This run uses the IHP SG13G2 PDK with a modified .lib file. The gates' delay, capacitance and power values were changed, so the results differ from those of the original IHP SG13G2. The other PDK files (.lef, .gds, wire RC) are unchanged.

File: config.mk
export PLATFORM = ihp-sg13g2
export DESIGN_NAME = dff_share_arbiter
export DESIGN_NICKNAME = d
export VERILOG_FILES = /design/src/rtl/dff_ctrl_pkg.sv /design/src/rtl/dff_share_arbiter_rr_picker.sv /design/src/rtl/dff_share_arbiter.sv
export SDC_FILE = /design/constraint.sdc
export NUM_CORES = 1
export LEC_CHECK = 0
export BUFFER_PORTS_ARGS = -buffer_cell sg13g2_buf_4
export CAP_MARGIN = 0
export CORE_MARGIN = 20
export CORE_UTILIZATION = 48
export CTS_CLUSTER_DIAMETER = 60
export DETAILED_ROUTE_END_ITERATION = 8
export GPL_ROUTABILITY_DRIVEN = 0
export LIB_FILES = /design/modified/sg13g2_stdcell_typ_1p20V_25C.lib
export PLACE_DENSITY_LB_ADDON = 0.2
export SKIP_LAST_GASP = 1
export SYNTH_ARGS = -nofsm -noshare
export SYNTH_HDL_FRONTEND = slang
export SYNTH_SLANG_ARGS = --single-unit
File: constraint.sdc
create_clock -name clk -period 1.28 [get_ports clk]
set_input_delay 0.192 -clock clk [delete_from_list [all_inputs] [get_ports clk]]
set_output_delay 0.192 -clock clk [all_outputs]
set_load 0.01 [all_outputs]
File: src/rtl/dff_ctrl_pkg.sv
// Shared types and helpers for the shared D-register arbiter.
package dff_ctrl_pkg;

  // Arbiter FSM: IDLE picks a winner, GRANT commits or aborts it.
  typedef enum logic {
    IDLE,
    GRANT
  } arb_state_t;

  // Index width for n items, never less than one bit.
  function automatic int idx_w(input int n);
    return (n > 1) ? $clog2(n) : 1;
  endfunction

endpackage

File: src/rtl/dff_share_arbiter_rr_picker.sv
// Combinational round-robin picker: scans from pointer+1 upward (mod
// NUM_REQ) and reports the first asserted request.
module rr_picker
  import dff_ctrl_pkg::*;
#(
  parameter int NUM_REQ = 4,
  parameter int IDX_W   = idx_w(NUM_REQ)
) (
  input  logic [NUM_REQ-1:0] req,
  input  logic [IDX_W-1:0]   pointer,
  output logic               found,
  output logic [IDX_W-1:0]   winner,
  output logic [NUM_REQ-1:0] onehot
);

  logic [IDX_W-1:0] cand;

  // Search the rotated request vector; the pointer itself is checked last.
  always_comb begin
    found  = 1'b0;
    winner = '0;
    cand   = '0;
    for (int off = 1; off <= NUM_REQ; off++) begin
      cand = IDX_W'((int'(pointer) + off) % NUM_REQ);
      if (!found && req[cand]) begin
        found  = 1'b1;
        winner = cand;
      end
    end
  end

  // Expand the winning index into a one-hot grant vector.
  always_comb begin
    onehot = '0;
    for (int i = 0; i < NUM_REQ; i++) begin
      onehot[i] = found && (winner == IDX_W'(i));
    end
  end

endmodule

File: src/rtl/dff_share_arbiter.sv
// Round-robin owner of a single shared WIDTH-bit register. A requester is
// granted in one cycle and its lane is committed in the next, provided it
// still holds req; otherwise the grant is silently dropped.
module dff_share_arbiter
  import dff_ctrl_pkg::*;
#(
  parameter int NUM_REQ = 4,
  parameter int WIDTH   = 8
) (
  input  logic                       clk,
  input  logic                       rst_n,
  input  logic                       en,
  input  logic [NUM_REQ-1:0]         req,
  input  logic [NUM_REQ*WIDTH-1:0]   wdata,
  output logic [NUM_REQ-1:0]         gnt,
  output logic [NUM_REQ-1:0]         ack,
  output logic [WIDTH-1:0]           q,
  output logic                       q_valid,
  output logic [$clog2(NUM_REQ)-1:0] owner
);

  localparam int IDX_W = idx_w(NUM_REQ);

  arb_state_t         state;
  arb_state_t         state_nxt;
  logic [IDX_W-1:0]   pointer;
  logic [IDX_W-1:0]   pointer_nxt;
  logic [IDX_W-1:0]   winner_q;
  logic [IDX_W-1:0]   winner_nxt;
  logic [IDX_W-1:0]   owner_nxt;
  logic [NUM_REQ-1:0] gnt_nxt;
  logic [NUM_REQ-1:0] ack_nxt;
  logic [WIDTH-1:0]   q_nxt;
  logic               q_valid_nxt;

  logic               pick_found;
  logic [IDX_W-1:0]   pick_winner;
  logic [NUM_REQ-1:0] pick_onehot;

  logic [WIDTH-1:0]   lanes [NUM_REQ];

  for (genvar i = 0; i < NUM_REQ; i++) begin : g_lane
    assign lanes[i] = wdata[i*WIDTH +: WIDTH];
  end

  rr_picker #(
    .NUM_REQ (NUM_REQ),
    .IDX_W   (IDX_W)
  ) u_picker (
    .req     (req),
    .pointer (pointer),
    .found   (pick_found),
    .winner  (pick_winner),
    .onehot  (pick_onehot)
  );

  // Register bank: everything the arbiter remembers, cleared asynchronously.
  // The pointer starts at the top index so requester 0 is searched first.
  always_ff @(posedge clk or negedge rst_n) begin
    if (!rst_n) begin
      state    <= IDLE;
      gnt      <= '0;
      ack      <= '0;
      q        <= '0;
      q_valid  <= 1'b0;
      owner    <= '0;
      pointer  <= IDX_W'(NUM_REQ - 1);
      winner_q <= '0;
    end else begin
      state    <= state_nxt;
      gnt      <= gnt_nxt;
      ack      <= ack_nxt;
      q        <= q_nxt;
      q_valid  <= q_valid_nxt;
      owner    <= owner_nxt;
      pointer  <= pointer_nxt;
      winner_q <= winner_nxt;
    end
  end

  // Next-state logic: grant from IDLE only when enabled, then commit or
  // abort unconditionally in GRANT (en is deliberately ignored there).
  always_comb begin
    state_nxt   = state;
    gnt_nxt     = '0;
    ack_nxt     = '0;
    q_nxt       = q;
    q_valid_nxt = q_valid;
    owner_nxt   = owner;
    pointer_nxt = pointer;
    winner_nxt  = winner_q;
    case (state)
      IDLE: begin
        if (en && pick_found) begin
          gnt_nxt    = pick_onehot;
          winner_nxt = pick_winner;
          state_nxt  = GRANT;
        end
      end
      GRANT: begin
        if (req[winner_q]) begin
          q_nxt       = lanes[winner_q];
          ack_nxt     = gnt;
          owner_nxt   = winner_q;
          q_valid_nxt = 1'b1;
          pointer_nxt = winner_q;
        end
        state_nxt = IDLE;
      end
      default: begin
        state_nxt = IDLE;
      end
    endcase
  end

  gnt_onehot0_a: assert property (@(posedge clk) disable iff (!rst_n) $onehot0(gnt));
  ack_onehot0_a: assert property (@(posedge clk) disable iff (!rst_n) $onehot0(ack));
  ack_after_gnt_a: assert property (@(posedge clk) disable iff (!rst_n)
    (|ack) |-> (ack == $past(gnt)));

endmodule

File: ihp-sg13g2_excerpts/config.mk
# Some lines of ihp-sg13g2/config.mk
# A value set with ?= is a default, which the design's own settings replace.
export DONT_USE_CELLS += \
sg13g2_lgcp_1 \
sg13g2_sighold \
sg13g2_slgcp_1 \
sg13g2_dfrbp_2
export IO_PLACER_V ?= Metal2
export IO_PLACER_H ?= Metal3
export MIN_ROUTING_LAYER    ?= Metal2
export MAX_ROUTING_LAYER    ?= Metal5
File: ihp-sg13g2_excerpts/tech.lef
# Some lines of ihp-sg13g2/lef/sg13g2_tech.lef
LAYER Metal2
  TYPE ROUTING ;
  DIRECTION VERTICAL ;
  PITCH 0.48 ;
  WIDTH 0.20 ;
END Metal2
LAYER Metal3
  TYPE ROUTING ;
  DIRECTION HORIZONTAL ;
  PITCH 0.42 ;
  WIDTH 0.20 ;
END Metal3
LAYER Metal4
  TYPE ROUTING ;
  DIRECTION VERTICAL ;
  PITCH 0.48 ;
  WIDTH 0.20 ;
END Metal4
LAYER Metal5
  TYPE ROUTING ;
  DIRECTION HORIZONTAL ;
  PITCH 0.42 ;
  WIDTH 0.20 ;
END Metal5
# Some lines of ihp-sg13g2/lef/sg13g2_stdcell.lef
SITE CoreSite
  CLASS CORE ;
  SIZE 0.48 BY 3.78 ;
END CoreSite
File: ihp-sg13g2_excerpts/setRC.tcl
# Some lines of ihp-sg13g2/setRC.tcl
# kohm/um and pF/um, for estimates until the routed wires are extracted.
set_layer_rc -layer Metal2 -resistance 2.53519E-03 -capacitance 1.69121E-04
set_layer_rc -layer Metal3 -resistance 1.54329E-03 -capacitance 1.82832E-04
set_layer_rc -layer Metal4 -resistance 6.31424E-04 -capacitance 1.66454E-04
set_layer_rc -layer Metal5 -resistance 6.84051E-04 -capacitance 8.57431E-05
set_wire_rc -signal -resistance 2.07259E-03 -capacitance 1.73072E-04
set_wire_rc -clock -resistance 2.48603E-03 -capacitance 1.44812E-04
File: ihp-sg13g2_excerpts/modified/cells.lib
/* modified .lib: these are not the original PDK's values */
/* An excerpt, not the whole library; the values are the modified ones that the flow read. Cells:
   for some kinds of gate, the type with the most total area after synthesis of the first run. It
   also covers part of the worst setup path after synthesis of the first run. Delay tables are given
   for some arcs of that path, cut to the rows and columns near its slews and loads. Where several
   tables fit an arc's edges, the slowest sets its delay; tables that set no delay on this path are
   left out. Further tables are examples, with their first few index points only. Other cells,
   attributes and tables are omitted. */
/* /design/modified/sg13g2_stdcell_typ_1p20V_25C.lib (modified) */
library (sg13g2_stdcell_typ_1p20V_25C) {
  delay_model : table_lookup;
  capacitive_load_unit (1,pf);
  leakage_power_unit : "1pW";
  time_unit : "1ns";
  voltage_unit : "1V";
  nom_voltage : 1.2;
  power_lut_template (POWER_7x7ds1) {
    variable_1 : input_transition_time;
    variable_2 : total_output_net_capacitance;
  }
  lu_table_template (TIMING_DELAY_7x7ds1) {
    variable_1 : input_net_transition;
    variable_2 : total_output_net_capacitance;
  }
  power_lut_template (passive_POWER_7x1ds1) {
    variable_1 : input_transition_time;
  }
  cell (sg13g2_a21oi_1) {
    area : 9.072;
    cell_leakage_power : 149.965;
    pin (Y) {
      direction : "output";
      function : "!((A1*A2)+B1)";
      max_capacitance : 0.3;
    }
    pin (A1) {
      direction : "input";
      capacitance : 0.00400851;
    }
    pin (A2) {
      direction : "input";
      capacitance : 0.00405582;
    }
    pin (B1) {
      direction : "input";
      capacitance : 0.00382813;
    }
  }
  cell (sg13g2_a22oi_1) {
    area : 10.8486;
    pin (Y) {
      direction : "output";
      function : "!((A1*A2)+(B1*B2))";
      max_capacitance : 0.3;
      timing () {
        related_pin : "B1";
        timing_sense : negative_unate;
        timing_type : combinational;
        when : "(A1 * !A2)";
        cell_rise (TIMING_DELAY_7x7ds1) {
          index_1 ("0.0186, 0.0966, 0.174");
          index_2 ("0.001, 0.0234");
          values ( \
            "0.0963506, 0.319892", \
            "0.148033, 0.380634", \
            "0.183286, 0.438781" \
          );
        }
      }
    }
    pin (A1) {
      direction : "input";
      capacitance : 0.0041278;
    }
    pin (A2) {
      direction : "input";
      capacitance : 0.00411727;
    }
    pin (B1) {
      direction : "input";
      capacitance : 0.00404037;
    }
    pin (B2) {
      direction : "input";
      capacitance : 0.00401047;
    }
  }
  cell (sg13g2_and2_1) {
    area : 9.072;
    cell_leakage_power : 291.733;
    pin (X) {
      direction : "output";
      function : "(A*B)";
      max_capacitance : 0.3;
      timing () {
        related_pin : "A";
        timing_sense : positive_unate;
        timing_type : combinational;
        cell_rise (TIMING_DELAY_7x7ds1) {
          index_1 ("0.0186, 0.0966, 0.174");
          index_2 ("0.001, 0.0234");
          values ( \
            "0.0722643, 0.147239", \
            "0.107351, 0.183387", \
            "0.130376, 0.207313" \
          );
        }
      }
      internal_power () {
        related_pin : "B";
        rise_power (POWER_7x7ds1) {
          index_1 ("0.0186, 0.0966");
          index_2 ("0.001, 0.0234");
          values ( \
            "0.00754897, 0.00793777", \
            "0.0073108, 0.00765885" \
          );
        }
      }
    }
    pin (A) {
      direction : "input";
      capacitance : 0.00249171;
    }
    pin (B) {
      direction : "input";
      capacitance : 0.0024854;
    }
  }
  cell (sg13g2_buf_8) {
    area : 23.5872;
    cell_leakage_power : 942.058;
    pin (X) {
      direction : "output";
      function : "A";
      max_capacitance : 2.4;
      timing () {
        related_pin : "A";
        timing_sense : positive_unate;
        timing_type : combinational;
        cell_rise (TIMING_DELAY_7x7ds1) {
          index_1 ("0.0186, 0.0966");
          index_2 ("0.001, 0.1872, 0.312");
          values ( \
            "0.0726315, 0.167324, 0.224351", \
            "0.121782, 0.218004, 0.274837" \
          );
        }
      }
    }
    pin (A) {
      direction : "input";
      capacitance : 0.0113925;
    }
  }
  cell (sg13g2_dfrbpq_1) {
    area : 48.9888;
    cell_leakage_power : 1118.03;
    pin (Q) {
      direction : "output";
      function : "IQ";
      max_capacitance : 0.3;
      timing () {
        related_pin : "CLK";
        timing_sense : non_unate;
        timing_type : rising_edge;
        cell_rise (TIMING_DELAY_7x7ds1) {
          index_1 ("0.0186, 0.0966");
          index_2 ("0.0234, 0.039, 0.0648");
          values ( \
            "0.206047, 0.246331, 0.31317", \
            "0.241523, 0.281915, 0.348421" \
          );
        }
      }
    }
    pin (CLK) {
      direction : "input";
      capacitance : 0.00351749;
      internal_power () {
        rise_power (passive_POWER_7x1ds1) {
          index_1 ("0.0186, 0.0966");
          values ( \
            "0.00662808, 0.0063963" \
          );
        }
      }
    }
    pin (D) {
      direction : "input";
      capacitance : 0.00180292;
    }
    pin (RESET_B) {
      direction : "input";
      capacitance : 0.00646006;
    }
    ff (IQ,IQN) {
      clear : "RESET_B'";
      clocked_on : "CLK";
      next_state : "D";
    }
  }
  cell (sg13g2_inv_1) {
    area : 5.4432;
    cell_leakage_power : 105.845;
    pin (Y) {
      direction : "output";
      function : "!(A)";
      max_capacitance : 0.3;
      timing () {
        related_pin : "A";
        timing_sense : negative_unate;
        timing_type : combinational;
        cell_rise (TIMING_DELAY_7x7ds1) {
          index_1 ("0.0186, 0.0966");
          index_2 ("0.001, 0.0234, 0.039");
          values ( \
            "0.0201534, 0.083199, 0.125574", \
            "0.0390367, 0.124831, 0.168895" \
          );
        }
      }
    }
    pin (A) {
      direction : "input";
      capacitance : 0.00326889;
    }
  }
  cell (sg13g2_mux2_1) {
    area : 18.144;
    pin (X) {
      direction : "output";
      function : "(!S*A0)+(S*A1)";
      max_capacitance : 0.3;
      timing () {
        related_pin : "A1";
        timing_sense : positive_unate;
        timing_type : combinational;
        cell_fall (TIMING_DELAY_7x7ds1) {
          index_1 ("0.174, 0.3294, 0.6408");
          index_2 ("0.001, 0.0234");
          values ( \
            "0.18782, 0.283621", \
            "0.23191, 0.334307", \
            "0.294022, 0.409239" \
          );
        }
      }
      timing () {
        related_pin : "S";
        timing_sense : negative_unate;
        timing_type : combinational;
        when : "(A0 * !A1)";
        cell_fall (TIMING_DELAY_7x7ds1) {
          index_1 ("0.0186, 0.0966, 0.174, 0.3294");
          index_2 ("0.001, 0.0234");
          values ( \
            "0.170487, 0.251761", \
            "0.21155, 0.292736", \
            "0.237717, 0.318758", \
            "0.275252, 0.356408" \
          );
        }
      }
    }
    pin (A0) {
      direction : "input";
      capacitance : 0.00372594;
    }
    pin (A1) {
      direction : "input";
      capacitance : 0.00386538;
    }
    pin (S) {
      direction : "input";
      capacitance : 0.00676742;
    }
  }
  cell (sg13g2_mux4_1) {
    area : 38.1024;
    cell_leakage_power : 906.701;
    pin (X) {
      direction : "output";
      function : "(A0*(!S0*!S1))+(A1*(S0*!S1))+(A2*(!S0*S1))+(A3*(S0*S1))";
      max_capacitance : 0.3;
      internal_power () {
        related_pin : "S1";
        rise_power (POWER_7x7ds1) {
          index_1 ("0.0186, 0.0966, 0.174");
          index_2 ("0.001, 0.0234");
          values ( \
            "0.00475934, 0.00495083", \
            "0.00494712, 0.00517905", \
            "0.00512116, 0.00529659" \
          );
        }
      }
    }
    pin (A0) {
      direction : "input";
      capacitance : 0.00372842;
    }
    pin (A1) {
      direction : "input";
      capacitance : 0.00369805;
    }
    pin (A2) {
      direction : "input";
      capacitance : 0.00372661;
    }
    pin (A3) {
      direction : "input";
      capacitance : 0.00380937;
    }
    pin (S0) {
      direction : "input";
      capacitance : 0.0110534;
    }
    pin (S1) {
      direction : "input";
      capacitance : 0.00672419;
    }
  }
  cell (sg13g2_nand2b_1) {
    area : 9.072;
    cell_leakage_power : 286.818;
    pin (Y) {
      direction : "output";
      function : "!(!A_N*B)";
      max_capacitance : 0.3;
      timing () {
        related_pin : "A_N";
        timing_sense : positive_unate;
        timing_type : combinational;
        cell_rise (TIMING_DELAY_7x7ds1) {
          index_1 ("0.0186, 0.0966");
          index_2 ("0.001, 0.0234, 0.039");
          values ( \
            "0.051569, 0.116387, 0.159473", \
            "0.0845867, 0.14997, 0.193241" \
          );
        }
      }
    }
    pin (A_N) {
      direction : "input";
      capacitance : 0.00302694;
    }
    pin (B) {
      direction : "input";
      capacitance : 0.00408425;
    }
  }
  cell (sg13g2_nor2_1) {
    area : 7.2576;
    cell_leakage_power : 183.261;
    pin (Y) {
      direction : "output";
      function : "!(A+B)";
      max_capacitance : 0.3;
      timing () {
        related_pin : "A";
        timing_sense : negative_unate;
        timing_type : combinational;
        cell_rise (TIMING_DELAY_7x7ds1) {
          index_1 ("0.0186, 0.0966");
          index_2 ("0.001, 0.0234");
          values ( \
            "0.0453037, 0.18675", \
            "0.0708594, 0.220363" \
          );
        }
      }
    }
    pin (A) {
      direction : "input";
      capacitance : 0.00325353;
    }
    pin (B) {
      direction : "input";
      capacitance : 0.00312339;
    }
  }
  cell (sg13g2_o21ai_1) {
    area : 9.072;
    cell_leakage_power : 339.395;
    pin (Y) {
      direction : "output";
      function : "!((A1+A2)*B1)";
      max_capacitance : 0.3;
      timing () {
        related_pin : "B1";
        timing_sense : negative_unate;
        timing_type : combinational;
        when : "(!A1 * A2)";
        cell_fall (TIMING_DELAY_7x7ds1) {
          index_1 ("0.0186, 0.0966, 0.174");
          index_2 ("0.001, 0.0234");
          values ( \
            "0.0491573, 0.201928", \
            "0.0826231, 0.265497", \
            "0.100394, 0.319839" \
          );
        }
      }
    }
    pin (A1) {
      direction : "input";
      capacitance : 0.00414701;
    }
    pin (A2) {
      direction : "input";
      capacitance : 0.00410894;
    }
    pin (B1) {
      direction : "input";
      capacitance : 0.00394784;
    }
  }
  cell (sg13g2_or2_1) {
    area : 9.072;
    cell_leakage_power : 275.748;
    pin (X) {
      direction : "output";
      function : "(A+B)";
      max_capacitance : 0.3;
      timing () {
        related_pin : "A";
        timing_sense : positive_unate;
        timing_type : combinational;
        cell_rise (TIMING_DELAY_7x7ds1) {
          index_1 ("0.0186, 0.0966, 0.174");
          index_2 ("0.001, 0.0234");
          values ( \
            "0.077786, 0.168831", \
            "0.129072, 0.220839", \
            "0.162146, 0.255112" \
          );
        }
      }
    }
    pin (A) {
      direction : "input";
      capacitance : 0.00338219;
    }
    pin (B) {
      direction : "input";
      capacitance : 0.00314705;
    }
  }
}
(results with the modified .lib)
### The excerpt's cells in the synthesized netlist of the first run

Cells by type:

| library cell | number | total area (um^2) |
|---|---|---|
| dfrbpq_1 | 24 | 1175.7 |
| mux4_1 | 8 | 304.8 |
| mux2_1 | 14 | 254.0 |
| and2_1 | 4 | 36.3 |
| nand2b_1 | 3 | 27.2 |
| o21ai_1 | 3 | 27.2 |
| buf_8 | 1 | 23.6 |
| inv_1 | 4 | 21.8 |
| nor2_1 | 3 | 21.8 |
| a21oi_1 | 2 | 18.1 |
| or2_1 | 2 | 18.1 |
| a22oi_1 | 1 | 10.8 |
| other types (13) | 15 | 172.4 |
| all cells | 84 | 2111.9 |

### Slew, load and delay along the worst setup path after synthesis of the first run

OpenSTA, ideal clock, no wires.

| start of the path | value |
|---|---|
| path kind | register to register |
| clock arrival at the launching flip-flop | 0.0000 ns |

Arcs:

| library cell | timing arc | transitions | input transition (ns) | fanout | load capacitance (pF) | cell delay (ns) |
|---|---|---|---|---|---|---|
| dfrbpq_1 | CLK->Q | rise->rise | 0.0000 | 7 | 0.0285 | 0.2108 |
| mux2_1 | S->X | rise->fall | 0.1150 | 1 | 0.0039 | 0.2281 |
| a22oi_1 | B1->Y | fall->rise | 0.0458 | 1 | 0.0041 | 0.1453 |
| o21ai_1 | B1->Y | rise->fall | 0.1313 | 5 | 0.0152 | 0.2166 |
| mux2_1 | A1->X | fall->fall | 0.1824 | 1 | 0.0018 | 0.1937 |

| end of the path | value |
|---|---|
| arrival time | 0.9945 ns |
| data required time | 1.1617 ns |
| slack | 0.1672 ns |

(results with the modified .lib)
==> results of run 1 <==
## sequential cells by signal, indices dropped and copies added, names as in the netlist
name	count
pointer	2
state	1
q	8
gnt	4
owner	2
winner_q	2
ack	4
q_valid	1
## through the flow
stage / instance area, µm² / hold WS (ns) / total power, µW / setup slack (ns) / util [%]
after floorplan: 2112 / 0.2727 / 1436 / 0.1672 / -
after global placement: 3006 / 0.2566 / 1777 / 0.09742 / 75.59
after detailed placement: 3006 / 0.2581 / 1821 / 0.003790 / 75.59
after CTS: 3061 / 0.09832 / 2044 / 0.02666 / 76.96
after global routing: 3065 / 0.07937 / 2142 / 0.005829 / 77.05
final: 3065 / 0.1051 / 2032 / 0.07503 / 77.05
## critical path, delay by kind of cell (launching register included)
family / cells / cell delay [ns]
AOI/OAI and AO/OA: 2 / 0.35
buffers and inverters: 1 / 0.17
muxes: 2 / 0.36
DFF: 1 / 0.24
## layout by cell type, fill, tap and decap left out, drive strengths merged, types with 2 or more instances in the layout
cell    instances
a21oi           2
and2            4
buf            73
dfrbpq         24
inv             4
mux2           14
mux4            8
nand2b          3
nand3b          2
nor2            3
nor2b           3
o21ai           3
or2             2
## cell type report
| cell class | count | area (µm²) | area share (%) |
|---|---|---|---|
| timing repair buffer | 68 | 950.7 | 31.02 |
| sequential | 24 | 1178 | 38.43 |
| clock buffer | 5 | 45.36 | 1.480 |
| multi-input combinational | 53 | 869.1 | 28.36 |
| inverter | 4 | 21.77 | 0.7105 |
## metal layers
metal	share of wire [%]	track usage, %
Metal5	0	0
Metal2	59	17.53
Metal4	1.1	0
Metal3	40	8.986
## Yosys cell counts, drive strengths merged
| cell type | instances |
|---|---|
| a21o | 1 |
| a21oi | 2 |
| a22oi | 1 |
| and2 | 4 |
| and3 | 1 |
| and4 | 1 |
| buf | 3 |
| dfrbpq | 24 |
| inv | 4 |
| mux2 | 14 |
| mux4 | 8 |
| nand2 | 1 |
| nand2b | 3 |
| nand3 | 1 |
| nand3b | 2 |
| nor2 | 3 |
| nor2b | 3 |
| nor3 | 1 |
| nor4 | 1 |
| o21ai | 3 |
| or2 | 2 |
| or4 | 1 |
## worst paths after layout
path                            start          end  slack, ns  cells past startpoint
hold reg to reg                gnt[3]       ack[3]       0.28                      1
setup reg to reg           pointer[1]  winner_q[0]       0.08                      5
setup / recovery           pointer[1]  winner_q[0]       0.08                      5
min in group clk                   en        state       0.18                      3
max in group asynchronous       rst_n      q_valid       0.76                      2
hold / removal                  rst_n       gnt[0]       0.11                      1
## logic make-up (layout without fill, tap and decap cells)
group | Yosys count | after routing | share of synthesized area (%)
flip-flops | 24 | 24 | 55.67
AND/OR/NAND/NOR | 24 | 24 | 11.43
multiplexers | 22 | 22 | 26.46
AO/OA/AOI/OAI | 7 | 7 | 3.263
buffers and inverters | 7 | 77 | 3.179
## where the power goes
part / internal [µW] / total (µW) / switching [µW]
registers: 797 / 934 / 137
logic: 472 / 876 / 404
clock network: 52.5 / 221 / 169
total: 1320 / 2030 / 710
## timing repair
item,4_1_cts,5_1_grt
setup buffers,1,0
setup endpoints to repair,1,5
gates cloned,0,0
resized for setup,0,2
==> results.md, run 1 <==
- Inserted Diodes: 0
- Status: complete, no violations
- Cell Count, Final, Fillers Out: 154
- Final WL: 5.053 mm
- CP Max Fanout: 7
- Final ANT Viol Nets: 0
- Worst-path clk slew: 0.10 ns
- Initial antenna violation count: 0
- Clk buf depth: 2
- P&R area growth vs syn: 45.10%
- Tapcell count: 0
- CP Cell Sequence: mux2_1 -> a22oi_1 -> o21ai_1 -> buf_2 -> mux2_1
- Synth warn: 1
- Most used cell, CP: mux2_1
- Hold Vio Cnt, Final: 0
- RSZ-0062 raised after global routing: false
- Largest net degree at the start of global routing: 9
- Crit path largest cell delay: 0.24 ns
- Crit path kind: flip-flop to flip-flop
- I/O Pins: 58
- Clock Sinks: 24
- DRT Pass-1 Iters: 4
- Cell Area, Synth: 2112 µm²
- Share of post-route cells with drive strength above 1: 47.40%
- Starting Density: 53.10%
- Metal4 wire length: 57 µm
- Synth Area per Inst: 25.14 µm²
- Max Clock Freq: 829.9 MHz
- DR vias: 902
- Cts bufs inserted: 5
- Routed WL per cell: 32.81 µm
- Synth top area share: 55.67%
- DR iter-0 viols: 42
- CP Capture Type: flip-flop
- Clock tree from TritonCTS: done
- Die height: 106.3 µm
- Die Footprint: 11,310 µm²
- Tightest Pin Transition: 0.4135 ns
- Metal2 wire length: 2.998 mm
- Slew HR: 83.51%
- PD cells: 663.0 nW/µm²
- Peak supply drop: 10,500 µV
- Vias in the first global route: 997
- Cell row count: 16
- Sequential fraction of the synthesis area: 55.67%
- Fill count: 169
- Worst-Skew Late Latency: 0.28 ns
- CORE AREA: 3977 µm²
- Cell taking the most area after synthesis: dfrbpq_1
- Syn_nets: 123
- First-pass GRT wire length: 7.358 mm
- Slew Viols, Final: 0
- CP arrival: 1.39 ns
- Drt drc: 0
- Cells after Synth: 84
- TNS Setup: 0 ns
- Post-Place Cells: 148
- Avg Vias per Cell: 5.857
- GRT Util Overall: 6.350%
- Synth top area cells: dfrbpq_1 56%, mux4_1 14%, mux2_1 12%, and2_1 1.7%, nand2b_1 1.3%
- Slowest CP cell: dfrbpq_2
- Max-cap violation count: 0
- Final setup viols: 0
- Worst setup SP type: flip-flop
- Yosys reg bits: 24
- CTS Hold Bufs: 0
- LEAKAGE: 0.1360 µW
- H-tree depth: 2
- HPWL after detailed placement: 4.292 mm
- Clock skew: 0.006119 ns
- Max-fanout violation count: 0
- Gr ovfl total: 0
- Min Tclk post-route: 1.205 ns
- Nets: 195
- Worst hold-check path type: input pin to async pin
- Metal3 WL post-DR: 1.997 mm
- Unique cell type count in the Yosys netlist: 25
- Die W: 106.3 µm
- Port Buf Inserts: 57
- Fin crit share: 94.14%
- Clk root buf: buf_2
- Worst endpoint required time: 1.47 ns
No activity file was read; power rests on OpenSTA's default activity.
==> run 2, diff against run 1 <==
--- a/config.mk
+++ b/config.mk
@@ -5,15 +5,17 @@
 export SDC_FILE = /design/constraint.sdc
 export NUM_CORES = 1
 export LEC_CHECK = 0
+export ABC_AREA = 1
 export BUFFER_PORTS_ARGS = -buffer_cell sg13g2_buf_4
 export CAP_MARGIN = 0
 export CORE_MARGIN = 20
-export CORE_UTILIZATION = 48
+export CORE_UTILIZATION = 51
 export CTS_CLUSTER_DIAMETER = 60
 export DETAILED_ROUTE_END_ITERATION = 8
 export GPL_ROUTABILITY_DRIVEN = 0
 export LIB_FILES = /design/modified/sg13g2_stdcell_typ_1p20V_25C.lib
 export PLACE_DENSITY_LB_ADDON = 0.2
+export REMOVE_ABC_BUFFERS = 1
 export SKIP_LAST_GASP = 1
 export SYNTH_ARGS = -nofsm -noshare
 export SYNTH_HDL_FRONTEND = slang
(results with the modified .lib)
==> run 2 against run 1 <==
Flip-flop and latch count unchanged. Hold slack better by 0.051 ns. Combinational power up 64%. Core utilization fell by 4.7 points. Die area increased by 12%. Clock power grew 23%. Fmax grew 2.8%. Synthesized area grew 28%. Register-to-register slack improved by 0.03 ns. First-iteration DRC count up 69%. Critical endpoint is now gnt[3]. Highest routed layer unchanged.
==> results.md, run 2 <==
- Final setup viols: 0
- Vias in the first global route: 1,397
- Count leader, synth: nand2_1
- Die Footprint: 12,700 µm²
- Drt drc: 0
- Cells after Synth: 177
- Cell Area, Synth: 2696 µm²
- Metal2 wire length: 3.371 mm
- DR iter-0 viols: 71
- Largest registers: q (8), ack (4), gnt (4)
- Max Clock Freq: 852.8 MHz
- CP arrival: 1.32 ns
- Largest register FFs: 8
- Top FF cell, synth: dfrbpq_1
- DR vias: 1,348
- Metal3 WL post-DR: 2.343 mm
- Worst setup SP type: flip-flop
- HPWL after detailed placement: 4.982 mm
- Share of post-route cells with drive strength above 1: 35.37%
- Crit path kind: flip-flop to flip-flop
- Unique cell type count in the Yosys netlist: 20
- Max-cap violation count: 0
- GRT Util Overall: 6.530%
- Synth top area share: 43.61%
- Fin crit share: 91.61%
- Largest net degree at the start of global routing: 9
- Die W: 112.7 µm
- H-tree depth: 2
- Worst reg2reg path depth: 10
- Synth Area per Inst: 15.23 µm²
- Crit path largest cell delay: 0.20 ns
- Clock Sinks: 24
- PD cells: 758.0 nW/µm²
- Clock skew: 0.003010 ns
- Cell Count, Final, Fillers Out: 246
- Top reg by flops: q
- Nets: 287
- Worst endpoint required time: 1.43 ns
- Setup Buffers After CTS: 0
- LEAKAGE: 0.1861 µW
- Tightest Pin Transition: 0.3564 ns
- Gr ovfl total: 0
- Starting Density: 54.67%
- Critical path depth: 10
- Most used cell, CP: nand2_2
- Finished Core Util: 72.37%
- Clk root buf: buf_4
- Worst-path clk slew: 0.06 ns
- Die height: 112.7 µm
- RSZ-0062 raised after global routing: false
- Most frequent cells in the layout: 62 x buf_4, 43 x nand2_1, 29 x nand3_1, 21 x dfrbpq_1, 16 x mux2_1
- Max-fanout violation count: 0
- Initial antenna violation count: 0
- P&R area growth vs syn: 32.37%
- Hold Vio Cnt, Final: 0
- Post-synth top cells: 43 x nand2_1, 29 x nand3_1, 24 x dfrbpq_1
- Synth top area cells: dfrbpq_1 44%, nand2_1 12%, mux2_1 11%, nand3_1 9.8%, nand2_2 4.4%
- Inserted Diodes: 0
- Min Tclk post-route: 1.173 ns
- Cell row count: 18
- Worst-Skew Late Latency: 0.27 ns
- Most common cell after layout, fill and taps aside: buf_4
- Slew Viols, Final: 0
- Synth warn: 1
- First-pass GRT wire length: 8.971 mm
- Metal4 wire length: 156 µm
- CP Cell Sequence: buf_8 -> inv_8 -> nand2_2 -> nand2_2 -> nand2_2 -> nand2_2 -> nor2_1 -> nand2b_1 -> nand3_1 -> nor2b_1
- Slew HR: 85.79%
- CORE AREA: 4932 µm²
- Total power: 2705 µW
- Clock tree from TritonCTS: done
- Slowest CP cell: dfrbpq_2
- Yosys reg bits: 24
- Routed WL per cell: 23.87 µm
- CP Capture Type: flip-flop
- Post-Place Cells: 241
- Status: complete, no violations
- Cell taking the most area after synthesis: dfrbpq_1
- Avg Vias per Cell: 5.480
- CP Max Fanout: 8
- Tapcell count: 0
- Final WL: 5.871 mm
- DRT Pass-1 Iters: 4
- Worst hold-check path type: input pin to async pin
- Port Buf Inserts: 57
- Peak supply drop: 7595 µV
- Clk buf depth: 2
- Final ANT Viol Nets: 0
- CTS Hold Bufs: 0
- Sequential fraction of the synthesis area: 43.61%
- Cts bufs inserted: 5
- CP top delay family: simple AND/OR/NAND/NOR gates
- Worst path bufs/invs: 2
- I/O Pins: 58
run 2: cells by family after synthesis:
kind of cell	Yosys count	synth area share, %
DFF	24	43.61
AOI/OAI and AO/OA	4	1.346
and+or+nand+nor	111	34.79
muxes	16	10.77
buffers and inverters	22	9.489
run 2: final timing paths:
kind                             from  endpoint  slack (ns)
min in group clk                   en     state        0.21
setup reg to reg           pointer[0]    gnt[3]        0.11
setup / recovery           pointer[0]    gnt[3]        0.11
max in group asynchronous       rst_n  owner[0]        0.79
hold reg to reg                gnt[1]    ack[1]        0.28
hold / removal                  rst_n   q_valid        0.16
run 2: layout make-up:
cell class | instances | area [µm²]
fill | 234 | 1363
clock buffer | 5 | 72.58
inverter | 15 | 97.98
multi-input combinational | 131 | 1265
sequential | 24 | 1181
timing repair buffer | 71 | 952.6
run 2: what timing repair did:
| action | in CTS | in global routing |
|---|---|---|
| endpoints found under the setup margin | 0 | 12 |
| resized for setup | 0 | 4 |
| hold endpoints to repair | 0 | 0 |
run 2: per-stage QoR:
| step | TNS, ns | setup WS, ns | hold slack [ns] | area, µm² |
|---|---|---|---|---|
| finish | 0 | 0.1074 | 0.1559 | 3569 |
| global route | 0 | 0.009327 | 0.1522 | 3569 |
| CTS | 0 | 0.03860 | 0.1541 | 3562 |
| detailed placement | 0 | 0.05418 | 0.2653 | 3489 |
| global placement | 0 | 0.1049 | 0.2606 | 3489 |
| floorplan | -1.778 | -0.1831 | 0.2752 | 2538 |
run 2: power by group:
group / switching [µW] / internal (µW)
combinational: 864 / 579
sequential: 156 / 835
clock: 175 / 96.5
total: 1200 / 1510
run 2: layer usage:
layer | vias to the layer above | share of wire, % | GRT usage [%]
Metal1 | 729 | - | -
Metal2 | 580 | 57 | 18.31
Metal3 | 39 | 40 | 9.023
Metal4 | 0 | 2.7 | 0.03855
Metal5 | - | 0 | 0
==> run 3, diff against run 2 <==
--- a/config.mk
+++ b/config.mk
@@ -10,6 +10,7 @@
 export CAP_MARGIN = 0
 export CORE_MARGIN = 20
 export CORE_UTILIZATION = 51
+export CTS_BUF_LIST = sg13g2_buf_16
 export CTS_CLUSTER_DIAMETER = 60
 export DETAILED_ROUTE_END_ITERATION = 8
 export GPL_ROUTABILITY_DRIVEN = 0
(results with the modified .lib)
==> run 3 against run 2 <==
Hold slack improved by 0.084 ns. Die area did not move. Count of clock-buffer cells in the layout did not move. Core utilization rose by 3.2 points. Power rose by 14%. Flip-flop and latch count did not move. Via count rose by 3.0%. Non-clock buffer count did not move. Sequential share of layout area fell by 1.5 points. Critical path depth fell by 6. Highest routed layer is now Metal5.
==> results.md, run 3 (same netlist as run 2, synthesis figures left out) <==
- Die W: 112.7 µm
- Placed cell areas: 3489 µm²
- Max-fanout violation count: 0
- Peak supply drop: 5677 µV
- Nets: 287
- HPWL after detailed placement: 4.982 mm
- Slowest CP cell: buf_1
- Largest net degree at the start of global routing: 9
- Status: complete, no violations
- Worst hold-check path type: input pin to async pin
- Critical R2R Capture: q[2]
- DR iter-0 viols: 86
- Inserted Diodes: 0
- TNS Setup: 0 ns
- Die height: 112.7 µm
- Worst setup SP type: flip-flop
- Top reg by flops: q
- Gr ovfl total: 0
- Share of post-route cells with drive strength above 1: 35.37%
- CP top delay family: buffers and inverters
- Starting Density: 54.67%
- Final ANT Viol Nets: 0
- Crit path from: winner_q[0]
- Avg Vias per Cell: 5.646
- Port Buf Inserts: 57
- Die Footprint: 12,700 µm²
- Drt drc: 0
- I/O Pins: 58
- CP Cell Sequence: buf_1 -> mux2_1 -> nand3_1 -> nand3_1
- PD cells: 828.8 nW/µm²
- P&R area growth vs syn: 38.29%
- CTS Hold Bufs: 0
- Most common cell after layout, fill and taps aside: buf_4
- LEAKAGE: 0.1788 µW
- Setup ws final: 0.09584 ns
- Cell row count: 18
- Clk buf depth: 2
- Cell Count, Final, Fillers Out: 246
- Crit path kind: flip-flop to flip-flop
- Clock tree from TritonCTS: done
- DR vias: 1,389
- RSZ-0062 raised after global routing: true
- Largest register FFs: 8
- CP arrival: 1.26 ns
- CP Capture Point: q[2]
- Reg-to-reg slack, setup: 0.1 ns
- Design area: 3729 µm²
- Worst path bufs/invs: 1
- Tightest Pin Transition: 0.3721 ns
- Crit path largest cell delay: 0.38 ns
- DRT Pass-1 Iters: 4
- Final hold slack: 0.2394 ns
- CP Max Fanout: 8
- DP Worst Slack: 0.05418 ns
- H-tree depth: 2
- Most frequent cells in the layout: 58 x buf_4, 43 x nand2_1, 29 x nand3_1, 23 x dfrbpq_1, 16 x mux2_1
- Post-Place Cells: 241
- Max-cap violation count: 0
- Max Clock Freq: 844.5 MHz
- Worst reg2reg path depth: 4
- Fin crit share: 92.51%
- Final setup viols: 0
- CORE AREA: 4932 µm²
- Setup Buffers After CTS: 0
- Clk root buf: buf_16
- CP Capture Type: flip-flop
- Clock skew: 0.001914 ns
- Initial antenna violation count: 0
- GRT Util Overall: 6.679%
- Cts bufs inserted: 5
- Slew HR: 85.16%
- Most used cell, CP: nand3_1
- Worst endpoint required time: 1.36 ns
- Critical path depth: 4
- Worst-path clk slew: 0.03 ns
- Hold Vio Cnt, Final: 0
- Slew Viols, Final: 0
- Vias in the first global route: 1,381
- Critical R2R Launch: winner_q[0]
- Worst-Skew Late Latency: 0.19 ns
- Largest registers: q (8), ack (4), gnt (4)
- First-pass GRT wire length: 9.144 mm
- Clock Sinks: 24
- Routed WL per cell: 24.41 µm
- Tapcell count: 0
- Final WL: 6.004 mm
- Min Tclk post-route: 1.184 ns
-- run 3: layout make-up --
type | count | area (µm²)
fillers | 218 | 1203
multi-input cells | 131 | 1265
flip-flops and latches | 24 | 1178
repair buffers | 71 | 959.8
inverters | 15 | 99.79
clock buffers | 5 | 226.8
-- run 3: worst reg2reg max path: cells and delay by family, from the launching register on --
kind,cells,stage delay (ns)
multiplexers,1,0.31
buffers and inverters,1,0.38
flip-flops,1,0.25
AND/OR/NAND/NOR,2,0.13
-- run 3: worst min-delay path by stage --
stage / endpoint / depth (start not counted)
after floorplan: ack[0] / 0
after global placement: ack[1] / 1
after detailed placement: ack[2] / 1
after CTS: q[3] / 1
after global routing: ack[2] / 1
final: q[3] / 1
-- run 3: report_power, final --
part	switching [µW]	total (µW)	internal, µW
sequential	156	992	836
clock	260	641	381
combinational	874	1460	583
total	1290	3090	1800
-- run 3: what timing repair did --
item | CTS | global route
resized for setup | 0 | 5
endpoints found under the setup margin | 0 | 11
hold endpoints to repair | 0 | 0
-- run 3: through the flow --
| step | power [µW] | util, % |
|---|---|---|
| floorplan | 1895 | - |
| global placement | 2367 | 70.75 |
| detailed placement | 2433 | 70.75 |
| CTS | 3086 | 75.35 |
| global route | 3294 | 75.61 |
| finish | 3090 | 75.61 |
-- run 3: metal layers --
layer	up-vias	routed length [µm]	GRT usage, %
Metal3	59	2293	9.052
Metal5	-	5	0
Metal2	602	3367	19.01
Metal1	726	-	-
Metal4	2	337	0
